This run uses the ASAP7 PDK with modified .lib files. The gates' delay, capacitance and power values were changed, so the results differ from those of the original ASAP7. The other PDK files (.lef, .gds, wire RC) are unchanged.

**src/rtl/multi_button_debouncer.sv**
```systemverilog
// Multi-channel push-button conditioner: synchroniser, tick-sampled debounce,
// press/release strobes and optional hold-to-repeat per channel.
// The release strobe port is named rel because release is a reserved word.
module multi_button_debouncer #(
    parameter int unsigned          CHANNELS     = 4,
    parameter int unsigned          TICK_DIV     = 100000,
    parameter int unsigned          DEPTH        = 10,
    parameter int unsigned          HOLD_TICKS   = 500,
    parameter int unsigned          REPEAT_TICKS = 100,
    parameter logic [CHANNELS-1:0]  REPEAT_MASK  = {CHANNELS{1'b1}}
) (
    input  logic                clk,
    input  logic                rst,
    input  logic [CHANNELS-1:0] btn_in,
    output logic [CHANNELS-1:0] level,
    output logic [CHANNELS-1:0] press,
    output logic [CHANNELS-1:0] rel,
    output logic [CHANNELS-1:0] held
);

    localparam int unsigned DIV_W = (TICK_DIV > 1) ? $clog2(TICK_DIV) : 1;
    localparam int unsigned MAX_T = (HOLD_TICKS > REPEAT_TICKS) ? HOLD_TICKS : REPEAT_TICKS;
    localparam int unsigned CNT_W = (MAX_T > 1) ? $clog2(MAX_T) : 1;

    localparam logic [DIV_W-1:0] DIV_LAST  = DIV_W'(TICK_DIV - 1);
    localparam logic [CNT_W-1:0] HOLD_LAST = CNT_W'(HOLD_TICKS - 1);
    localparam logic [CNT_W-1:0] REP_LAST  = CNT_W'(REPEAT_TICKS - 1);

    typedef enum logic [1:0] {
        IDLE,
        PRESSED,
        REPEATING
    } hold_state_e;

    logic [DIV_W-1:0]    div_cnt;
    logic                tick;
    logic [CHANNELS-1:0] sync1;
    logic [CHANNELS-1:0] sync2;

    always_ff @(posedge clk or negedge rst) begin
        if (!rst) begin
            div_cnt <= '0;
        end else if (div_cnt == DIV_LAST) begin
            div_cnt <= '0;
        end else begin
            div_cnt <= div_cnt + DIV_W'(1);
        end
    end

    always_comb tick = (div_cnt == DIV_LAST);

    always_ff @(posedge clk or negedge rst) begin
        if (!rst) begin
            sync1 <= '0;
            sync2 <= '0;
        end else begin
            sync1 <= btn_in;
            sync2 <= sync1;
        end
    end

    for (genvar c = 0; c < CHANNELS; c++) begin : g_ch
        logic [DEPTH-1:0] shreg;
        logic [DEPTH-1:0] shreg_next;
        hold_state_e      state;
        hold_state_e      state_next;
        logic [CNT_W-1:0] cnt;
        logic [CNT_W-1:0] cnt_next;
        logic             level_q;
        logic             press_q;
        logic             rel_q;
        logic             held_q;
        logic             rise;
        logic             fall;
        logic             hold_hit;
        logic             rep_hit;
        logic             press_next;
        logic             held_next;

        // Level decisions look at the register contents after this tick's shift.
        always_comb begin
            shreg_next = shreg;
            rise       = 1'b0;
            fall       = 1'b0;
            if (tick) begin
                shreg_next = {shreg[DEPTH-2:0], sync2[c]};
                rise       = (&shreg_next) && !level_q;
                fall       = !(|shreg_next) && level_q;
            end
            hold_hit = tick && (state == PRESSED)   && (cnt == HOLD_LAST);
            rep_hit  = tick && (state == REPEATING) && (cnt == REP_LAST);
        end

        always_ff @(posedge clk or negedge rst) begin
            if (!rst) begin
                state <= IDLE;
                cnt   <= '0;
            end else begin
                state <= state_next;
                cnt   <= cnt_next;
            end
        end

        always_comb begin
            state_next = state;
            cnt_next   = cnt;
            if (fall) begin
                state_next = IDLE;
                cnt_next   = '0;
            end else begin
                case (state)
                    IDLE: begin
                        cnt_next = '0;
                        if (rise) state_next = PRESSED;
                    end
                    PRESSED: begin
                        if (hold_hit) begin
                            state_next = REPEATING;
                            cnt_next   = '0;
                        end else if (tick) begin
                            cnt_next = cnt + CNT_W'(1);
                        end
                    end
                    REPEATING: begin
                        if (rep_hit) begin
                            cnt_next = '0;
                        end else if (tick) begin
                            cnt_next = cnt + CNT_W'(1);
                        end
                    end
                    default: begin
                        state_next = IDLE;
                        cnt_next   = '0;
                    end
                endcase
            end
        end

        // A fall on an expiry tick suppresses the repeat strobe.
        always_comb begin
            press_next = rise || (!fall && (hold_hit || rep_hit) && REPEAT_MASK[c]);
            held_next  = (state_next == REPEATING);
        end

        always_ff @(posedge clk or negedge rst) begin
            if (!rst) begin
                shreg   <= '0;
                level_q <= 1'b0;
                press_q <= 1'b0;
                rel_q   <= 1'b0;
                held_q  <= 1'b0;
            end else begin
                shreg   <= shreg_next;
                press_q <= press_next;
                rel_q   <= fall;
                held_q  <= held_next;
                if (rise) begin
                    level_q <= 1'b1;
                end else if (fall) begin
                    level_q <= 1'b0;
                end
            end
        end

        assign level[c] = level_q;
        assign press[c] = press_q;
        assign rel[c]   = rel_q;
        assign held[c]  = held_q;
    end

endmodule

```
**config.mk**
```make
export PLATFORM = asap7
export DESIGN_NAME = multi_button_debouncer
export DESIGN_NICKNAME = d
export VERILOG_FILES = /design/src/rtl/multi_button_debouncer.sv
export SDC_FILE = /design/constraint.sdc
export NUM_CORES = 1
export LEC_CHECK = 0
export ABC_AREA = 1
export BC_NLDM_LIB_FILES = /design/modified/asap7sc7p5t_AO_RVT_FF_nldm_211120.lib /design/modified/asap7sc7p5t_INVBUF_RVT_FF_nldm_220122.lib /design/modified/asap7sc7p5t_OA_RVT_FF_nldm_211120.lib /design/modified/asap7sc7p5t_SIMPLE_RVT_FF_nldm_211120.lib /design/modified/asap7sc7p5t_SEQ_RVT_FF_nldm_220123.lib
export BUFFER_PORTS_ARGS = -buffer_cell BUFx2_ASAP7_75t_R
export CAP_MARGIN = 20
export CORE_UTILIZATION = 40
export CORNER = BC
export DETAILED_ROUTE_END_ITERATION = 12
export PLACE_DENSITY = 0.64
export SYNTH_ARGS = -nofsm -noshare
export SYNTH_HDL_FRONTEND = slang
export SYNTH_SLANG_ARGS = --single-unit
```
**constraint.sdc**
```tcl
# times in ps, capacitances in fF
create_clock -name clk -period 250 [get_ports clk]
set_input_delay 25 -clock clk [delete_from_list [all_inputs] [get_ports clk]]
set_output_delay 25 -clock clk [all_outputs]
set_load 2 [all_outputs]
```
**asap7_excerpts/config.mk**
```make
# From asap7/config.mk (excerpt)
# A value set with ?= is a default, which the design's own settings replace.
export DONT_USE_CELLS          = *x1p*_ASAP7* *xp*_ASAP7*
export DONT_USE_CELLS          += SDF* ICG*
export IO_PLACER_H             ?= M4
export IO_PLACER_V             ?= M5
export PLACE_DENSITY ?= 0.60
export MIN_ROUTING_LAYER       ?= M2
export MIN_CLK_ROUTING_LAYER   ?= M4
export MAX_ROUTING_LAYER       ?= M7
```
**asap7_excerpts/tech.lef**
```lef
# From asap7/lef/asap7_tech_1x_201209.lef (excerpt)
LAYER M2
  TYPE ROUTING ;
  DIRECTION HORIZONTAL ;
  WIDTH 0.018 ;
  PITCH 0.045 0.036 ;
END M2
LAYER M3
  TYPE ROUTING ;
  DIRECTION VERTICAL ;
  PITCH 0.036 ;
  WIDTH 0.018 ;
END M3
LAYER M4
  TYPE ROUTING ;
  DIRECTION HORIZONTAL ;
  PITCH 0.048 ;
  WIDTH 0.024 ;
END M4
LAYER M5
  TYPE ROUTING ;
  DIRECTION VERTICAL ;
  PITCH 0.048 ;
  WIDTH 0.024 ;
END M5
LAYER M6
  TYPE ROUTING ;
  DIRECTION HORIZONTAL ;
  PITCH 0.064 ;
  WIDTH 0.032 ;
END M6
LAYER M7
  TYPE ROUTING ;
  DIRECTION VERTICAL ;
  PITCH 0.064 ;
  WIDTH 0.032 ;
  TYPE ROUTING ;
  DIRECTION VERTICAL ;
END M7
# From asap7/lef/asap7sc7p5t_28_R_1x_220121a.lef (excerpt)
SITE asap7sc7p5t
  CLASS CORE ;
  SIZE 0.054 BY 0.270 ;
END asap7sc7p5t
```
**asap7_excerpts/setRC.tcl**
```tcl
# From asap7/setRC.tcl (excerpt)
# Resistance in kohm and capacitance in fF, per um of wire. Final timing uses extracted values instead.
set_layer_rc -layer M2 -resistance 4.62311E-02 -capacitance 1.84542E-01
set_layer_rc -layer M3 -resistance 3.63251E-02 -capacitance 1.53955E-01
set_layer_rc -layer M4 -resistance 2.03083E-02 -capacitance 1.89434E-01
set_layer_rc -layer M5 -resistance 1.93005E-02 -capacitance 1.71593E-01
set_layer_rc -layer M6 -resistance 1.18619E-02 -capacitance 1.76146E-01
set_layer_rc -layer M7 -resistance 1.25311E-02 -capacitance 1.47030E-01
set_wire_rc -signal -resistance 3.23151E-02 -capacitance 1.73323E-01
set_wire_rc -clock -resistance 5.13971E-02 -capacitance 1.44549E-01
```
**asap7_excerpts/modified/cells.lib**
```liberty
/* Modified .lib (not the original ASAP7 values) */
/* An excerpt, not the whole library; the values are the modified ones that the flow read. Cells:
   for some kinds of gate, the type with the most instances after synthesis of the first run. It
   also covers part of the worst setup path after layout of the first run. Some of that path's arcs
   have their delay table, with only the index points near the path's slews and loads. The other
   tables are samples, cut to their first index points. All files have the units and conditions of
   the first. Other cells, attributes and tables are omitted. */
/* /design/modified/asap7sc7p5t_AO_RVT_FF_nldm_211120.lib (modified) */
library (asap7sc7p5t_AO_RVT_FF_nldm_211120) {
  delay_model : table_lookup;
  capacitive_load_unit (1,ff);
  leakage_power_unit : "1pW";
  time_unit : "1ps";
  voltage_unit : "1V";
  input_threshold_pct_fall : 50;
  input_threshold_pct_rise : 50;
  nom_voltage : 0.77;
  output_threshold_pct_fall : 50;
  output_threshold_pct_rise : 50;
  slew_lower_threshold_pct_fall : 10;
  slew_lower_threshold_pct_rise : 10;
  slew_upper_threshold_pct_fall : 90;
  slew_upper_threshold_pct_rise : 90;
  lu_table_template (delay_template_7x7_x1) {
    variable_1 : input_net_transition;
    variable_2 : total_output_net_capacitance;
  }
  cell (AO21x1_ASAP7_75t_R) {
    area : 0.08748;
    leakage_power () {
      value : 179.613;
    }
    pin (Y) {
      direction : output;
      function : "(A1 * A2) + (B)";
      timing () {
        related_pin : "A1";
        timing_sense : positive_unate;
        timing_type : combinational;
        cell_rise (delay_template_7x7_x1) {
          index_1 ("5, 10, 20");
          index_2 ("0.72, 1.44");
          values ( \
            "17.4738, 20.6974", \
            "18.718, 21.9468", \
            "20.778, 24.0659" \
          );
        }
      }
    }
    pin (A1) {
      direction : input;
      capacitance : 0.520807;
      rise_capacitance : 0.520807;
      fall_capacitance : 0.513741;
    }
    pin (A2) {
      direction : input;
      capacitance : 0.532705;
      rise_capacitance : 0.532705;
      fall_capacitance : 0.532561;
    }
    pin (B) {
      direction : input;
      capacitance : 0.532949;
      rise_capacitance : 0.526527;
      fall_capacitance : 0.532949;
    }
  }
}
/* /design/modified/asap7sc7p5t_INVBUF_RVT_FF_nldm_220122.lib (modified) */
library (asap7sc7p5t_INVBUF_RVT_FF_nldm_211120) {
  lu_table_template (delay_template_7x7_x1) {
    variable_1 : input_net_transition;
    variable_2 : total_output_net_capacitance;
  }
  power_lut_template (power_template_7x7_x1) {
    variable_1 : input_transition_time;
    variable_2 : total_output_net_capacitance;
  }
  cell (BUFx2_ASAP7_75t_R) {
    area : 0.0729;
    leakage_power () {
      value : 143.515;
    }
    pin (Y) {
      direction : output;
      function : "A";
    }
    pin (A) {
      direction : input;
      capacitance : 0.640517;
      rise_capacitance : 0.640517;
      fall_capacitance : 0.640144;
    }
  }
  cell (BUFx6f_ASAP7_75t_R) {
    area : 0.1458;
    pin (Y) {
      direction : output;
      function : "A";
      timing () {
        related_pin : "A";
        timing_sense : positive_unate;
        timing_type : combinational;
        cell_rise (delay_template_7x7_x1) {
          index_1 ("20, 40, 80");
          index_2 ("2.88, 5.76");
          values ( \
            "15.7491, 17.5101", \
            "19.3265, 21.1368", \
            "23.9659, 25.8837" \
          );
        }
      }
    }
    pin (A) {
      direction : input;
      capacitance : 1.47981;
      rise_capacitance : 1.47981;
      fall_capacitance : 1.47588;
    }
  }
  cell (INVx1_ASAP7_75t_R) {
    area : 0.04374;
    leakage_power () {
      value : 62.9493;
    }
    pin (Y) {
      direction : output;
      function : "!A";
      internal_power () {
        related_pin : "A";
        rise_power (power_template_7x7_x1) {
          index_1 ("5, 10, 20");
          index_2 ("0.72, 1.44");
          values ( \
            "0.168603, 0.173646", \
            "0.162336, 0.165371", \
            "0.164525, 0.165711" \
          );
        }
      }
    }
    pin (A) {
      direction : input;
      capacitance : 0.663205;
      rise_capacitance : 0.663168;
      fall_capacitance : 0.663205;
    }
  }
  cell (INVx2_ASAP7_75t_R) {
    area : 0.05832;
    pin (Y) {
      direction : output;
      function : "!A";
      timing () {
        related_pin : "A";
        timing_sense : negative_unate;
        timing_type : combinational;
        cell_rise (delay_template_7x7_x1) {
          index_1 ("5, 10, 20");
          index_2 ("1.44, 2.88");
          values ( \
            "4.40204, 6.15161", \
            "5.6497, 7.67634", \
            "7.43306, 10.1366" \
          );
        }
      }
    }
    pin (A) {
      direction : input;
      capacitance : 1.28084;
      rise_capacitance : 1.27991;
      fall_capacitance : 1.28084;
    }
  }
}
/* /design/modified/asap7sc7p5t_OA_RVT_FF_nldm_211120.lib (modified) */
library (asap7sc7p5t_OA_RVT_FF_nldm_211120) {
  lu_table_template (delay_template_7x7_x1) {
    variable_1 : input_net_transition;
    variable_2 : total_output_net_capacitance;
  }
  cell (OAI21x1_ASAP7_75t_R) {
    area : 0.11664;
    leakage_power () {
      value : 132.783;
    }
    pin (Y) {
      direction : output;
      function : "(!A1 * !A2) + (!B)";
      timing () {
        related_pin : "A1";
        timing_sense : negative_unate;
        timing_type : combinational;
        cell_rise (delay_template_7x7_x1) {
          index_1 ("5, 10, 20");
          index_2 ("0.72, 1.44, 2.88");
          values ( \
            "6.328, 7.91823, 10.995", \
            "7.5775, 9.14278, 12.229", \
            "9.66278, 11.5988, 14.9047" \
          );
        }
      }
    }
    pin (A1) {
      direction : input;
      capacitance : 1.46227;
      rise_capacitance : 1.46227;
      fall_capacitance : 1.44541;
    }
    pin (A2) {
      direction : input;
      capacitance : 1.27313;
      rise_capacitance : 1.27158;
      fall_capacitance : 1.27313;
    }
    pin (B) {
      direction : input;
      capacitance : 1.62709;
      rise_capacitance : 1.62636;
      fall_capacitance : 1.62709;
    }
  }
}
/* /design/modified/asap7sc7p5t_SIMPLE_RVT_FF_nldm_211120.lib (modified) */
library (asap7sc7p5t_SIMPLE_RVT_FF_nldm_250407) {
  lu_table_template (delay_template_7x7) {
    variable_1 : input_net_transition;
    variable_2 : total_output_net_capacitance;
  }
  power_lut_template (power_template_7x7) {
    variable_1 : input_transition_time;
    variable_2 : total_output_net_capacitance;
  }
  cell (AND3x1_ASAP7_75t_R) {
    area : 0.08748;
    cell_leakage_power : 73.5098;
    leakage_power () {
      value : 73.5098;
    }
    pin (Y) {
      direction : output;
      function : "(A * B * C)";
      timing () {
        related_pin : "A";
        timing_sense : positive_unate;
        timing_type : combinational;
        cell_rise (delay_template_7x7) {
          index_1 ("5, 10, 20");
          index_2 ("0.72, 1.44");
          values ( \
            "20.043, 23.3005", \
            "21.6409, 24.8803", \
            "24.8082, 28.0646" \
          );
        }
      }
    }
    pin (A) {
      direction : input;
      capacitance : 0.712121;
      rise_capacitance : 0.71114;
      fall_capacitance : 0.712121;
    }
    pin (B) {
      direction : input;
      capacitance : 0.667567;
      rise_capacitance : 0.667567;
      fall_capacitance : 0.655391;
    }
    pin (C) {
      direction : input;
      capacitance : 0.703505;
      rise_capacitance : 0.703505;
      fall_capacitance : 0.690491;
    }
  }
  cell (NAND2x1_ASAP7_75t_R) {
    area : 0.08748;
    cell_leakage_power : 113.185;
    leakage_power () {
      value : 113.185;
    }
    pin (Y) {
      direction : output;
      function : "(!A) + (!B)";
      internal_power () {
        related_pin : "B";
        rise_power (power_template_7x7) {
          index_1 ("5, 10, 20");
          index_2 ("0.72, 1.44");
          values ( \
            "0.248632, 0.271836", \
            "0.226767, 0.246899", \
            "0.219037, 0.231081" \
          );
        }
      }
    }
    pin (A) {
      direction : input;
      capacitance : 1.32715;
      rise_capacitance : 1.32715;
      fall_capacitance : 1.28573;
    }
    pin (B) {
      direction : input;
      capacitance : 1.32908;
      rise_capacitance : 1.3271;
      fall_capacitance : 1.32908;
    }
  }
  cell (NAND3x1_ASAP7_75t_R) {
    area : 0.16038;
    pin (Y) {
      direction : output;
      function : "(!A) + (!B) + (!C)";
      timing () {
        related_pin : "B";
        timing_sense : negative_unate;
        timing_type : combinational;
        cell_rise (delay_template_7x7) {
          index_1 ("20, 40");
          index_2 ("1.44, 2.88");
          values ( \
            "13.4498, 16.778", \
            "17.7981, 21.9936" \
          );
        }
      }
    }
    pin (A) {
      direction : input;
      capacitance : 1.74744;
      rise_capacitance : 1.74201;
      fall_capacitance : 1.74744;
    }
    pin (B) {
      direction : input;
      capacitance : 1.69981;
      rise_capacitance : 1.69981;
      fall_capacitance : 1.64461;
    }
    pin (C) {
      direction : input;
      capacitance : 1.64009;
      rise_capacitance : 1.64009;
      fall_capacitance : 1.57896;
    }
  }
  cell (NOR2x1_ASAP7_75t_R) {
    area : 0.08748;
    cell_leakage_power : 56.8824;
    leakage_power () {
      value : 56.8824;
    }
    pin (Y) {
      direction : output;
      function : "(!A * !B)";
    }
    pin (A) {
      direction : input;
      capacitance : 1.23107;
      rise_capacitance : 1.18961;
      fall_capacitance : 1.23107;
    }
    pin (B) {
      direction : input;
      capacitance : 1.24773;
      rise_capacitance : 1.24773;
      fall_capacitance : 1.24552;
    }
  }
  cell (NOR2x2_ASAP7_75t_R) {
    area : 0.1458;
    pin (Y) {
      direction : output;
      function : "(!A * !B)";
      timing () {
        related_pin : "A";
        timing_sense : negative_unate;
        timing_type : combinational;
        cell_fall (delay_template_7x7) {
          index_1 ("20, 40");
          index_2 ("1.44, 2.88");
          values ( \
            "15.2162, 18.4884", \
            "19.564, 23.8681" \
          );
        }
      }
    }
    pin (A) {
      direction : input;
      capacitance : 2.38239;
      rise_capacitance : 2.30382;
      fall_capacitance : 2.38239;
    }
    pin (B) {
      direction : input;
      capacitance : 2.51604;
      rise_capacitance : 2.51604;
      fall_capacitance : 2.51127;
    }
  }
  cell (OR3x1_ASAP7_75t_R) {
    area : 0.08748;
    pin (Y) {
      direction : output;
      function : "(A) + (B) + (C)";
      timing () {
        related_pin : "C";
        timing_sense : positive_unate;
        timing_type : combinational;
        cell_rise (delay_template_7x7) {
          index_1 ("5, 10, 20");
          index_2 ("1.44, 2.88");
          values ( \
            "14.4491, 18.8188", \
            "16.1158, 20.4893", \
            "18.7327, 23.1304" \
          );
        }
      }
    }
    pin (A) {
      direction : input;
      capacitance : 0.575252;
      rise_capacitance : 0.575252;
      fall_capacitance : 0.574171;
    }
    pin (B) {
      direction : input;
      capacitance : 0.539605;
      rise_capacitance : 0.529285;
      fall_capacitance : 0.539605;
    }
    pin (C) {
      direction : input;
      capacitance : 0.568716;
      rise_capacitance : 0.557183;
      fall_capacitance : 0.568716;
    }
  }
  cell (OR4x1_ASAP7_75t_R) {
    area : 0.10206;
    cell_leakage_power : 157.067;
    leakage_power () {
      value : 157.067;
    }
    pin (Y) {
      direction : output;
      function : "(A) + (B) + (C) + (D)";
    }
    pin (A) {
      direction : input;
      capacitance : 0.578098;
      rise_capacitance : 0.578098;
      fall_capacitance : 0.576734;
    }
    pin (B) {
      direction : input;
      capacitance : 0.540008;
      rise_capacitance : 0.529887;
      fall_capacitance : 0.540008;
    }
    pin (C) {
      direction : input;
      capacitance : 0.538854;
      rise_capacitance : 0.527706;
      fall_capacitance : 0.538854;
    }
    pin (D) {
      direction : input;
      capacitance : 0.55479;
      rise_capacitance : 0.54267;
      fall_capacitance : 0.55479;
    }
  }
  cell (TIEHIx1_ASAP7_75t_R) {
    area : 0.04374;
    cell_leakage_power : 1.36646;
    leakage_power () {
      value : 1.36646;
    }
    pin (H) {
      direction : output;
      function : "1";
    }
  }
  cell (XOR2x2_ASAP7_75t_R) {
    area : 0.16038;
    cell_leakage_power : 309.131;
    leakage_power () {
      value : 309.131;
    }
    pin (Y) {
      direction : output;
      function : "(A * !B) + (!A * B)";
      timing () {
        related_pin : "A";
        timing_sense : non_unate;
        timing_type : combinational;
        cell_rise (delay_template_7x7) {
          index_1 ("20, 40");
          index_2 ("1.44, 2.88");
          values ( \
            "25.6259, 28.0747", \
            "29.1914, 31.6209" \
          );
        }
      }
    }
    pin (A) {
      direction : input;
      capacitance : 1.12528;
      rise_capacitance : 1.03815;
      fall_capacitance : 1.12528;
    }
    pin (B) {
      direction : input;
      capacitance : 1.22237;
      rise_capacitance : 1.22237;
      fall_capacitance : 1.21498;
    }
  }
}
/* /design/modified/asap7sc7p5t_SEQ_RVT_FF_nldm_220123.lib (modified) */
library (asap7sc7p5t_SEQ_RVT_FF_nldm_220123) {
  lu_table_template (delay_template_7x7) {
    variable_1 : input_net_transition;
    variable_2 : total_output_net_capacitance;
  }
  power_lut_template (passive_power_template_7x1) {
    variable_1 : input_transition_time;
  }
  cell (DFFASRHQNx1_ASAP7_75t_R) {
    area : 0.37908;
    leakage_power () {
      value : 366.088;
    }
    pin (QN) {
      direction : output;
      function : "IQN";
      timing () {
        related_pin : "CLK";
        timing_sense : non_unate;
        timing_type : rising_edge;
        cell_rise (delay_template_7x7) {
          index_1 ("10, 20");
          index_2 ("2.88, 5.76, 11.52");
          values ( \
            "62.6618, 75.3373, 96.9523", \
            "66.2088, 78.8883, 100.495" \
          );
        }
      }
    }
    pin (CLK) {
      direction : input;
      capacitance : 0.427679;
      rise_capacitance : 0.427679;
      fall_capacitance : 0.427514;
      internal_power () {
        when : "(!D * !RESETN * !SETN * !QN)";
        rise_power (passive_power_template_7x1) {
          index_1 ("5, 10");
          values ( \
            "0.244185, 0.240652" \
          );
        }
      }
    }
    pin (D) {
      direction : input;
      capacitance : 0.529915;
      rise_capacitance : 0.529915;
      fall_capacitance : 0.527434;
    }
    pin (RESETN) {
      direction : input;
      capacitance : 0.682473;
      rise_capacitance : 0.682473;
      fall_capacitance : 0.680258;
    }
    pin (SETN) {
      direction : input;
      capacitance : 0.989791;
      rise_capacitance : 0.987793;
      fall_capacitance : 0.989791;
    }
    ff (IQN,IQNN) {
      clear : "!SETN";
      clocked_on : "CLK";
      next_state : "!D";
      preset : "!RESETN";
    }
  }
}
```
# results with the modified .lib
; Use of the excerpt's cells after synthesis of the first run
[synth_cell_usage]
columns = lib_cell, n, total_area_um2
row1 = INVx1, 178, 7.786
row2 = DFFASRHQNx1, 117, 44.352
row3 = NAND2x1, 103, 9.010
row4 = NOR2x1, 56, 4.899
row5 = AO21x1, 46, 4.024
row6 = OAI21x1, 39, 4.549
row7 = OR4x1, 37, 3.776
row8 = NAND3x1, 36, 5.774
row9 = XOR2x2, 25, 4.010
row10 = BUFx2, 21, 1.531
row11 = INVx2, 11, 0.642
row12 = OR3x1, 10, 0.875
row13 = BUFx6f, 7, 1.021
row14 = NOR2x2, 7, 1.021
row15 = AND3x1, 7, 0.612
row16 = TIEHIx1, 1, 0.044
row17 = types not in the excerpt (19), 58, 7.159
row18 = all cells, 759, 101.083

; Cell delays on the worst setup path of the routed design of the first run
; With extracted wires. A load is pins plus wire; the timer also models wire resistance, so a delay can differ from the table's value at that load.
[layout_launch]
path_kind = register to register
launch_clk_at_ps = 69.6
[layout_path_arcs]
columns = lib_cell, arc, edge_in_out, wire_delay_in_ps, input_slew_ps, load_fF, arc_delay_ps
row1 = DFFASRHQNx1, CLK->QN, rise->rise, 0.0, 11.1, 3.26, 64.6
row2 = NOR2x2, A->Y, rise->fall, 0.4, 39.4, 2.58, 22.8
row3 = NAND3x1, B->Y, fall->rise, 0.2, 24.8, 2.87, 17.9
row4 = INVx3, A->Y, rise->fall, 0.3, 23.8, 8.01, 12.6
row5 = BUFx6f, A->Y, fall->fall, 0.5, 17.7, 3.32, 16.3
row6 = NAND3x2, C->Y, fall->rise, 0.4, 6.9, 9.41, 18.4
row7 = BUFx6f, A->Y, rise->rise, 1.6, 33.1, 4.68, 19.0
row8 = OR3x1, C->Y, rise->rise, 0.9, 9.8, 2.85, 20.3
row9 = XOR2x2, A->Y, rise->rise, 0.1, 21.9, 1.40, 25.9
row10 = NAND2x1, B->Y, rise->fall, 0.1, 8.5, 1.41, 6.2
row11 = INVx2, A->Y, fall->rise, 0.1, 9.3, 0.59, 4.3
[layout_path_end]
arrival_ps = 302.5
required_time_ps = 299.6
slack_ps = -3.0

# results with the modified .lib
==> run_results.csv, run 1 <==
group,metric,value,unit
detailed_routing,wl_m2,663,um
final_layout,drive_gt1_share,23.35,%
detailed_routing,dr.first_iter.drc_count,127,
setup_path,arrival,303,ps
floorplan,core-area,247.8,um^2
detailed_routing,ant_nets,0,
synthesis,ys_seq_elements,117,
run_status,outcome,"finished with violations",
setup_path,end_kind,"flop",
setup_path,cp-start-kind,"flop",
timing,worst_pin_slew,101.5,ps
setup_path,worstPathRequired,300,ps
synthesis,syn_area,101.1,um^2
synthesis,synth-xor-area-share,4.774,%
floorplan,dieArea,320.3,um^2
timing,rsz0062_at_grt,"yes",
synthesis,synthAdderAreaFrac,0,%
final_layout,num-fill-cells,1258,
clock_network,clock_path_buffers,2,
clock_network,cts_tree,"done",
floorplan,die_x,17.90,um
detailed_routing,wl_per_cell,1.445,um
synthesis,postSynthAreaPerCell,0.1332,um^2
flow_run,drv_cap,0,
power_and_ir_drop,power_leakage,121.3,nW
synthesis,synth_cells,759,
final_layout,antenna_cells,0,
hold_path,min_path_type,"primary input to flop",
grt,grt_first_pass_wirelength,2.684,mm
place,gp_congestion,0.5475,
final_layout,syn2layout_area_growth,20.73,%
place,place_hpwl,1.152,mm
clock_network,cts-buffers-inserted,17,
clock_network,clockRootBuffer,"BUFx4",
timing,maxSlewHeadroom,68.30,%
clock_network,worstSkewPairLatency,70,ps
detailed_routing,wl_m3,809,um
timing,max_freq,3953,MHz
synthesis,seq_area_frac_synth,43.88,%
timing,period_share,101.2,%
timing,slew_viol_final,0,
clock_network,cts.sinks,117,
synthesis,synth_comb_area_leader,"simple AND/OR/NAND/NOR gates",
synthesis,ys_types,35,
timing,setup-violations-final,7,
floorplan,row_count,58,
power_and_ir_drop,powerDensity,8995,nW/um^2
power_and_ir_drop,vdd_drop_max,5103,uV
place,port_buffers,21,
timing,layout_min_cycle_time,253.0,ps
grt,track_usage,6.288,%
synthesis,yosys_warnings,1,
floorplan,start_util,40.80,%
power_and_ir_drop,power,1.098,mW
floorplan,die-height,17.90,um
detailed_routing,dr.pass1.iters,3,
synthesis,synth-simple-area-share,30.04,%
grt,overflow,0,
synthesis,synth_compound_area_share,9.549,%
place,place_ws,3.002,ps
timing,finClkSkew,9.313,ps
detailed_routing,drt-total-wl,1.591,mm
grt,grt_pass1_vias,6055,
final_layout,final_net_count,979,
detailed_routing,wl_m4,92,um
clock_network,cts_max_level,4,
grt,grt_max_degree,47,
detailed_routing,via_count,6347,
timing,final_hold_viol_count,0,
detailed_routing,drcViolationCount,0,
floorplan,io_pins,22,
run_status,failed_checks,"negative setup slack",
detailed_routing,vias_per_cell,5.765,
setup_path,setup.worst_path.class,"flop to flop",
timing,layout_setup_ws,-2.962,ps
setup_path,path_max_fanout,4,
clock_network,clk_pin_slew,11,ps
## per-stage QoR
| stage | instances | hold slack, ps | util [%] | area (um^2) | TNS, ps |
|---|---|---|---|---|---|
| after floorplan | 875 | 2.857 | - | 106.2 | -6.669 |
| after detailed placement | 1034 | 23.37 | 45.74 | 113.3 | 0 |
| after global routing | 1101 | 2.134 | 49.25 | 122.0 | -179.3 |
| after CTS | 1087 | 1.289 | 48.23 | 119.5 | 0 |
| after global placement | 1034 | 23.40 | 45.74 | 113.3 | 0 |
| final | 1101 | 4.240 | 49.25 | 122.0 | -12.08 |
## cells by family after synthesis
group / count (synthesis)
compound gates: 94
xor+xnor: 30
buf+inv: 227
flops: 117
other cells: 1
simple gates: 290
## worst max-delay path: stages, from the launching register on
cell and delay [ps]:
DFFASRHQNx1 65, NOR2x2 23, NAND3x1 18, INVx3 13, BUFx6f 16, NAND3x2 18, BUFx6f 19, OR3x1 20
XOR2x2 26, NAND2x1 6, INVx2 4
## layout make-up
| type | instances | area [um^2] | share of cell area, % |
|---|---|---|---|
| tie | 117 | 5.118 | 4.194 |
| clock inverter | 9 | 0.6124 | 0.5018 |
| timing repair buffer | 110 | 10.13 | 8.303 |
| inverter | 195 | 9.010 | 7.383 |
| timing repair inverter | 1 | 0.08748 | 0.07168 |
| multi-input combinational | 414 | 45.48 | 37.26 |
| sequential | 117 | 44.35 | 36.34 |
| tap | 116 | 3.383 | 2.772 |
| clock buffer | 22 | 3.864 | 3.166 |
## power by group
group | switching (mW) | internal, mW | total (mW)
sequential | 0.00148 | 0.293 | 0.294
clock | 0.277 | 0.486 | 0.763
combinational | 0.0308 | 0.00986 | 0.0408
total | 0.309 | 0.788 | 1.10
## cells in the mapped netlist
| cell type | instances | share of area (%) |
|---|---|---|
| AOI211x1 | 1 | 0.17 |
| OR5x1 | 6 | 0.69 |
| OR3x1 | 10 | 0.87 |
| AND2x4 | 3 | 0.43 |
| INVx2 | 11 | 0.63 |
| NAND2x1 | 103 | 8.9 |
| AND2x2 | 3 | 0.26 |
| NAND2x2 | 5 | 0.72 |
| XOR2x1 | 1 | 0.17 |
| OR2x4 | 1 | 0.12 |
| INVx3 | 3 | 0.22 |
| INVx1 | 178 | 7.7 |
| AND4x1 | 4 | 0.40 |
| BUFx4f | 1 | 0.12 |
| XNOR2x2 | 4 | 0.63 |
| NOR3x1 | 1 | 0.16 |
| BUFx3 | 3 | 0.26 |
| TIEHIx1 | 1 | 0.043 |
| NAND3x2 | 3 | 0.87 |
| BUFx6f | 7 | 1.0 |
| OA21x2 | 2 | 0.20 |
| NOR2x2 | 7 | 1.0 |
| XOR2x2 | 25 | 4.0 |
| OR3x2 | 1 | 0.10 |
| NOR2x1 | 56 | 4.8 |
| OR2x2 | 7 | 0.61 |
| OAI21x1 | 39 | 4.5 |
| NAND3x1 | 36 | 5.7 |
| AO21x1 | 46 | 4.0 |
| AOI21x1 | 6 | 0.69 |
| OR4x1 | 37 | 3.7 |
| AND3x1 | 7 | 0.61 |
| INVx4 | 3 | 0.26 |
| BUFx2 | 21 | 1.5 |
| DFFASRHQNx1 | 117 | 44 |
## final timing paths
path	from	to	slack, ps	cells after the start
worst max-delay path	div_cnt[0]	g_ch[2].cnt[6]	-3	10
worst min-delay path	btn_in[0]	sync1[0]	4	5
worst max register to register	div_cnt[0]	g_ch[2].cnt[6]	-3	10
worst min register to register	sync1[1]	sync2[1]	37	1
max in group asynchronous	rst	g_ch[0].cnt[8]	196	5
min in group asynchronous	rst	div_cnt[12]	8	5
## sequential cells by signal, summed over array words and instances (netlist names)
name          cells
sync1             4
g_ch.level_q      4
g_ch.press_q      4
g_ch.cnt         36
g_ch.rel_q        4
g_ch.held_q       4
g_ch.state        4
sync2             4
g_ch.shreg       36
div_cnt          17
## layer usage
metal	up-vias	global-route usage, %	share of wire (%)
M1	2615	-	-
M2	3528	14.79	42
M3	182	12.68	51
M4	22	1.777	5.8
M5	0	1.561	1.6
M6	0	0	0
M7	-	0	0
## what timing repair did
item | 4_1_cts | 5_1_grt
resized for setup | 1 | 25
pin swaps | 0 | 23
setup endpoints to repair | 3 | 49
hold buffers | 20 | 2
setup buffers | 2 | 11
cloned | 0 | 1
endpoints found under the hold margin | 30 | 2
## layout by cell type, fill, tap and decap left out, types with 7 or more instances in the layout
cell	instances
INVx1	175
DFFASRHQNx1	117
TIEHIx1	117
NAND2x1	99
NOR2x1	56
BUFx3	50
AO21x1	46
BUFx2	45
OAI21x1	39
OR4x1	37
NAND3x1	33
XOR2x2	25
INVx2	16
BUFx10	16
BUFx6f	12
OR3x1	10
NAND2x2	9
INVx3	8
NOR2x2	7
OR2x2	7
AND3x1	7
(Power assumes the default switching activity.)
==> run 2, diff against run 1 <==
--- a/config.mk
+++ b/config.mk
@@ -6,6 +6,7 @@
 export NUM_CORES = 1
 export LEC_CHECK = 0
 export ABC_AREA = 1
+export ABC_CLOCK_PERIOD_IN_PS = 250
 export BC_NLDM_LIB_FILES = /design/modified/asap7sc7p5t_AO_RVT_FF_nldm_211120.lib /design/modified/asap7sc7p5t_INVBUF_RVT_FF_nldm_220122.lib /design/modified/asap7sc7p5t_OA_RVT_FF_nldm_211120.lib /design/modified/asap7sc7p5t_SIMPLE_RVT_FF_nldm_211120.lib /design/modified/asap7sc7p5t_SEQ_RVT_FF_nldm_220123.lib
 export BUFFER_PORTS_ARGS = -buffer_cell BUFx2_ASAP7_75t_R
 export CAP_MARGIN = 20
@@ -13,6 +14,7 @@
 export CORNER = BC
 export DETAILED_ROUTE_END_ITERATION = 12
 export PLACE_DENSITY = 0.64
+export RECOVER_POWER = 100
 export SYNTH_ARGS = -nofsm -noshare
 export SYNTH_HDL_FRONTEND = slang
 export SYNTH_SLANG_ARGS = --single-unit
# results with the modified .lib
==> run 2 against run 1 <==
The flow still finishes with violations (negative setup slack). Highest routed layer unchanged. Core utilization barely moved. Clock skew barely moved. Critical path type unchanged. Die area did not move. Largest power group unchanged.
==> run_results.csv, run 2 (synthesis results as in run 1) <==
group,metric,value,unit
grt,track_usage,6.288,%
final_layout,num-fill-cells,1257,
clock_network,cts_max_level,4,
setup_path,worstPathRequired,300,ps
power_and_ir_drop,powerDensity,8997,nW/um^2
detailed_routing,wl_m2,665,um
power_and_ir_drop,power_leakage,121.1,nW
power_and_ir_drop,p_sw_share,28.21,%
setup_path,cp_cell_sequence,"NOR2x2 > NAND3x1 > INVx3 > BUFx6f > NAND3x2 > BUFx6f > OR3x1 > XOR2x2 > NAND2x1 > INVx2",
power_and_ir_drop,power_frac_seq,26.8,%
setup_path,end_kind,"flop",
timing,max_freq,3952,MHz
timing,maxSlewHeadroom,56.21,%
detailed_routing,wl_m4,92,um
detailed_routing,wl_per_cell,1.448,um
floorplan,row_count,58,
final_layout,final_cell_mix,"INVx1 (175), DFFASRHQNx1 (117), TIEHIx1 (117)",
power_and_ir_drop,p_clk_share,69.5,%
timing,slew_viol_final,0,
clock_network,clk_pin_slew,11,ps
setup_path,path_max_fanout,4,
setup_path,arrival,303,ps
setup_path,slowest_stage,"DFFASRHQNx1",
clock_network,cts_tree,"done",
power_and_ir_drop,vdd_drop_max,5097,uV
timing,worst_pin_slew,140.1,ps
power_and_ir_drop,p_comb_share,3.6,%
floorplan,core-area,247.8,um^2
setup_path,critPathBufInv,4,
floorplan,start_util,40.80,%
power_and_ir_drop,p_sw,309.4,uW
grt,overflow,0,
detailed_routing,dr.first_iter.drc_count,119,
floorplan,die_x,17.90,um
place,gp_congestion,0.5475,
detailed_routing,drcViolationCount,0,
timing,finClkSkew,9.308,ps
power_and_ir_drop,power.internal,787.5,uW
clock_network,worstSkewPairLatency,70,ps
hold_path,min_path_type,"primary input to flop",
detailed_routing,wl_m3,812,um
setup_path,setup.worst_path.class,"flop to flop",
setup_path,crit_top_cell,"BUFx6f",
detailed_routing,via_count,6347,
grt,grt_max_degree,47,
final_layout,final_net_count,979,
setup_path,cp_slowest_stage_delay,65,ps
flow_run,drv_cap,0,
clock_network,clock_path_buffers,2,
floorplan,io_pins,22,
timing,period_share,101.2,%
place,place_ws,3.002,ps
clock_network,cts-buffers-inserted,17,
timing,layout_setup_ws,-3.022,ps
run_status,failed_checks,"negative setup slack",
grt,grt_pass1_vias,6055,
grt,grt_first_pass_wirelength,2.684,mm
setup_path,cp-start-kind,"flop",
detailed_routing,dr.pass1.iters,3,
floorplan,dieArea,320.3,um^2
final_layout,final_core_util,49.21,%
power_and_ir_drop,power,1.097,mW
place,port_buffers,21,
timing,holdWs,4.239,ps
run_status,outcome,"finished with violations",
floorplan,die-height,17.90,um
detailed_routing,ant_nets,0,
timing,layout_min_cycle_time,253.0,ps
detailed_routing,vias_per_cell,5.765,
final_layout,syn2layout_area_growth,20.63,%
setup_path,cp_top_family,"simple AND/OR/NAND/NOR gates",
timing,final_hold_viol_count,0,
timing,rsz0062_at_grt,"yes",
clock_network,cts.sinks,117,
timing,setup-violations-final,7,
final_layout,layout_commonest_cell,"INVx1",
detailed_routing,drt-total-wl,1.594,mm
clock_network,clockRootBuffer,"BUFx4",
final_layout,largestRegisters,"g_ch.cnt x36, g_ch.shreg x36, div_cnt x17",
final_layout,drive_gt1_share,23.35,%
place,place_hpwl,1.152,mm
final_layout,antenna_cells,0,
-- run 2: cell types whose count changed in the layout (fill, tap and decap cells not counted) --
| cell | before | now |
|---|---|---|
| BUFx2 | 45 | 48 |
| BUFx3 | 50 | 48 |
| BUFx6f | 12 | 11 |
-- run 2: cell type report --
cell class / count / area (um^2) / area share, %
Multi-Input combinational cell: 414 / 45.48 / 37.30
Sequential cell: 117 / 44.35 / 36.37
Timing Repair Buffer: 110 / 10.03 / 8.227
Inverter: 195 / 9.010 / 7.390
Tie cell: 117 / 5.118 / 4.197
Clock buffer: 22 / 3.864 / 3.169
Tap cell: 116 / 3.383 / 2.774
Clock inverter: 9 / 0.6124 / 0.5022
Timing Repair inverter: 1 / 0.08748 / 0.07174
-- run 2: metal layers --
| layer | part of all wire, % | global-route usage [%] |
|---|---|---|
| M2 | 42 | 14.79 |
| M3 | 51 | 12.68 |
| M4 | 5.8 | 1.777 |
| M5 | 1.6 | 1.561 |
| M6 | 0 | 0 |
| M7 | 0 | 0 |
-- run 2: worst register-to-register path: stages, from the launching register on --
cell,delay (ps)
DFFASRHQNx1,65
NOR2x2,23
NAND3x1,18
INVx3,13
BUFx6f,17
NAND3x2,19
BUFx6f,21
OR3x1,21
XOR2x2,26
NAND2x1,6
INVx2,4
-- run 2: repair_timing --
item | CTS | global route
cloned | 0 | 1
hold endpoints to repair | 30 | 2
setup endpoints to repair | 3 | 49
hold buffers | 20 | 2
pin swaps | 0 | 23
setup buffers | 2 | 11
resized for setup | 1 | 25
-- run 2: metrics by stage --
stage               setup TNS (ps)  area [um^2]  std cells
detailed placement               0        113.3       1034
floorplan                   -6.669        106.2        875
CTS                              0        119.5       1087
global placement                 0        113.3       1034
global route                -179.3        121.9       1101
finish                      -12.48        121.9       1101
-- run 2: power groups by stage --
stage                     registers (mW)  logic, mW  clock network [mW]
after CTS                          0.294     0.0396               0.769
after global placement             0.301     0.0320                   0
after floorplan                    0.300     0.0163                   0
after global routing               0.294     0.0438               0.798
after detailed placement           0.301     0.0321                   0
final                              0.294     0.0400               0.763
-- run 2: path summary, 6_finish.rpt --
kind	startpoint	end	slack (ps)	cells past startpoint
max in group asynchronous	rst	g_ch[0].press_q	181	5
hold / removal	btn_in[0]	sync1[0]	4	5
min in group asynchronous	rst	g_ch[1].cnt[5]	11	5
hold reg to reg	sync1[1]	sync2[1]	37	1
setup reg to reg	div_cnt[0]	g_ch[2].cnt[6]	-3	10
setup / recovery	div_cnt[0]	g_ch[2].cnt[6]	-3	10
==> run 3, diff against run 2 <==
--- a/config.mk
+++ b/config.mk
@@ -9,11 +9,11 @@
 export ABC_CLOCK_PERIOD_IN_PS = 250
 export BC_NLDM_LIB_FILES = /design/modified/asap7sc7p5t_AO_RVT_FF_nldm_211120.lib /design/modified/asap7sc7p5t_INVBUF_RVT_FF_nldm_220122.lib /design/modified/asap7sc7p5t_OA_RVT_FF_nldm_211120.lib /design/modified/asap7sc7p5t_SIMPLE_RVT_FF_nldm_211120.lib /design/modified/asap7sc7p5t_SEQ_RVT_FF_nldm_220123.lib
 export BUFFER_PORTS_ARGS = -buffer_cell BUFx2_ASAP7_75t_R
-export CAP_MARGIN = 20
-export CORE_UTILIZATION = 40
+export CAP_MARGIN = 15
+export CORE_UTILIZATION = 51
 export CORNER = BC
 export DETAILED_ROUTE_END_ITERATION = 12
-export PLACE_DENSITY = 0.64
+export PLACE_DENSITY = 0.76
 export RECOVER_POWER = 100
 export SYNTH_ARGS = -nofsm -noshare
 export SYNTH_HDL_FRONTEND = slang
# results with the modified .lib
==> run 3 against run 2 <==
The flow now finishes without violations. First-iteration DRC count decreased by 9.2%. Critical path depth decreased by 1. Clock power increased by 1%. Clock-buffer cell count increased by 1. Via count increased by 4.8%. Global-route usage increased by 1.7 points. Combinational power decreased by 2%. Critical endpoint is now g_ch[3].cnt[3]. Maximum frequency increased by 2.6%. Largest cell class unchanged. Total power increased by 0.92%. Clock skew decreased by 5.8 ps.
==> run_results.csv, run 3 (synthesis results as in run 1) <==
group,metric,value,unit
run_status,outcome,"completed",
power_and_ir_drop,vdd_drop_max,4332,uV
floorplan,start_util,52.28,%
detailed_routing,via_count,6652,
grt,overflow,0,
grt,grt_pass1_vias,6061,
final_layout,drive_gt1_share,23.45,%
setup_path,worstPathRequired,296,ps
timing,setup-violations-final,0,
clock_network,clk_pin_slew,11,ps
power_and_ir_drop,p_sw_share,28.03,%
power_and_ir_drop,power_leakage,122.4,nW
setup_path,slowest_stage,"DFFASRHQNx1",
floorplan,io_pins,22,
setup_path,end_kind,"flop",
timing,period_share,98.66,%
grt,grt_max_degree,47,
final_layout,final_net_count,991,
clock_network,cts_tree,"done",
timing,layout_setup_ws,3.352,ps
hold_path,min_path_type,"primary input to flop",
place,post_dp_cell_area,112.5,um^2
grt,grt_first_pass_wirelength,2.753,mm
clock_network,clock_path_buffers,2,
detailed_routing,drcViolationCount,0,
place,place_hpwl,1.191,mm
timing,final_hold_viol_count,0,
setup_path,setup.worst_path.class,"flop to flop",
timing,worst_pin_slew,133.5,ps
timing,tns,0,ps
clock_network,cts.sinks,117,
flow_run,drv_cap,0,
grt,track_usage,8.037,%
floorplan,die-height,16.08,um
final_layout,final_cell_mix,"INVx1 (178), DFFASRHQNx1 (117), TIEHIx1 (117)",
final_layout,final_core_util,63.05,%
place,gp_congestion,0.5502,
power_and_ir_drop,p_comb_share,3.5,%
floorplan,row_count,51,
place,place_ws,-0.3633,ps
final_layout,antenna_cells,0,
clock_network,cts_max_level,4,
detailed_routing,dr.first_iter.drc_count,108,
place,port_buffers,21,
timing,maxSlewHeadroom,58.29,%
power_and_ir_drop,power.internal,796.7,uW
setup_path,cp_slowest_stage_delay,64,ps
detailed_routing,drt-total-wl,1.669,mm
clock_network,cts-buffers-inserted,17,
floorplan,core-area,193.3,um^2
timing,max_freq,4054,MHz
clock_network,worstSkewPairLatency,65,ps
timing,layout_min_cycle_time,246.6,ps
timing,finClkSkew,3.510,ps
floorplan,die_x,16.08,um
detailed_routing,vias_per_cell,6.047,
setup_path,critPathBufInv,3,
final_layout,final_area,121.9,um^2
final_layout,syn2layout_area_growth,20.58,%
setup_path,cp_top_family,"simple AND/OR/NAND/NOR gates",
setup_path,cp-start-kind,"flop",
timing,slew_viol_final,0,
clock_network,clockRootBuffer,"BUFx4",
floorplan,dieArea,258.5,um^2
setup_path,cp_cell_sequence,"NOR2x2 > NAND3x1 > INVx3 > NAND3x2 > BUFx3 > OAI21x1 > AOI21x1 > BUFx6f > AND2x4",
detailed_routing,wl_per_cell,1.517,um
power_and_ir_drop,p_sw,310.3,uW
setup_path,arrival,292,ps
power_and_ir_drop,p_clk_share,69.9,%
setup_path,path_max_fanout,6,
timing,rsz0062_at_grt,"yes",
detailed_routing,dr.pass1.iters,4,
power_and_ir_drop,powerDensity,9083,nW/um^2
final_layout,num-fill-cells,957,
timing,holdWs,4.577,ps
power_and_ir_drop,power_frac_seq,26.6,%
final_layout,largestRegisters,"g_ch.cnt x36, g_ch.shreg x36, div_cnt x17",
detailed_routing,ant_nets,0,
final_layout,layout_commonest_cell,"INVx1",
run 3: changes by cell type in the layout (fill, tap and decap cells not counted), sizes merged:
cell	previous run	this run
INV	205	204
BUF	132	146
run 3: repair_timing:
| item | CTS | global route |
|---|---|---|
| hold buffers | 20 | 0 |
| endpoints found under the hold margin | 36 | 0 |
| gates resized for setup | 0 | 9 |
| gates cloned | 0 | 2 |
| pin swaps | 0 | 14 |
| endpoints found under the setup margin | 14 | 42 |
| setup buffers | 2 | 30 |
run 3: layer usage:
layer  track usage [%]  vias up  wire (um)
M1                   -     2644          -
M2               19.57     3667        672
M7                   0        -          0
M5               1.844        0         24
M4               2.259       24        144
M6                   0        0          0
M3               15.72      317        828
run 3: area by class of cell:
cell class / instances / area (um^2) / share of cell area, %
Clock inverter: 9 / 0.5978 / 0.4904
Tie cell: 117 / 5.118 / 4.199
Sequential cell: 117 / 44.35 / 36.39
Timing Repair Buffer: 123 / 10.92 / 8.959
Tap cell: 102 / 2.974 / 2.440
Clock buffer: 23 / 3.980 / 3.266
Multi-Input combinational cell: 414 / 44.98 / 36.90
Inverter: 195 / 8.967 / 7.356
run 3: through the flow:
step	power (mW)	std cells
3_3_place_gp	0.3329	1014
5_1_grt	1.143	1100
2_1_floorplan	0.3166	875
6_report	1.107	1100
4_1_cts	1.115	1068
3_5_place_dp	0.3330	1014
run 3: tightest hold or removal path: stages:
cell and delay, ps:
BUFx2 11, BUFx2 12, BUFx2 12, BUFx2 13, BUFx2 13
run 3: final timing paths:
path / cells after the start / slack, ps / startpoint / endpoint
max: 9 / 3 / div_cnt[0] / g_ch[3].cnt[3]
min: 5 / 5 / btn_in[0] / sync1[0]
max reg2reg: 9 / 3 / div_cnt[0] / g_ch[3].cnt[3]
min reg2reg: 1 / 39 / sync1[2] / sync2[2]
max in group asynchronous: 5 / 184 / rst / div_cnt[2]
min in group asynchronous: 5 / 15 / rst / g_ch[1].cnt[4]
run 3: power groups by stage:
stage / clock (mW) / sequential (mW) / combinational [mW]
floorplan: 0 / 0.300 / 0.0163
global placement: 0 / 0.301 / 0.0323
detailed placement: 0 / 0.301 / 0.0325
CTS: 0.781 / 0.294 / 0.0399
global route: 0.806 / 0.294 / 0.0429
finish: 0.774 / 0.294 / 0.0393
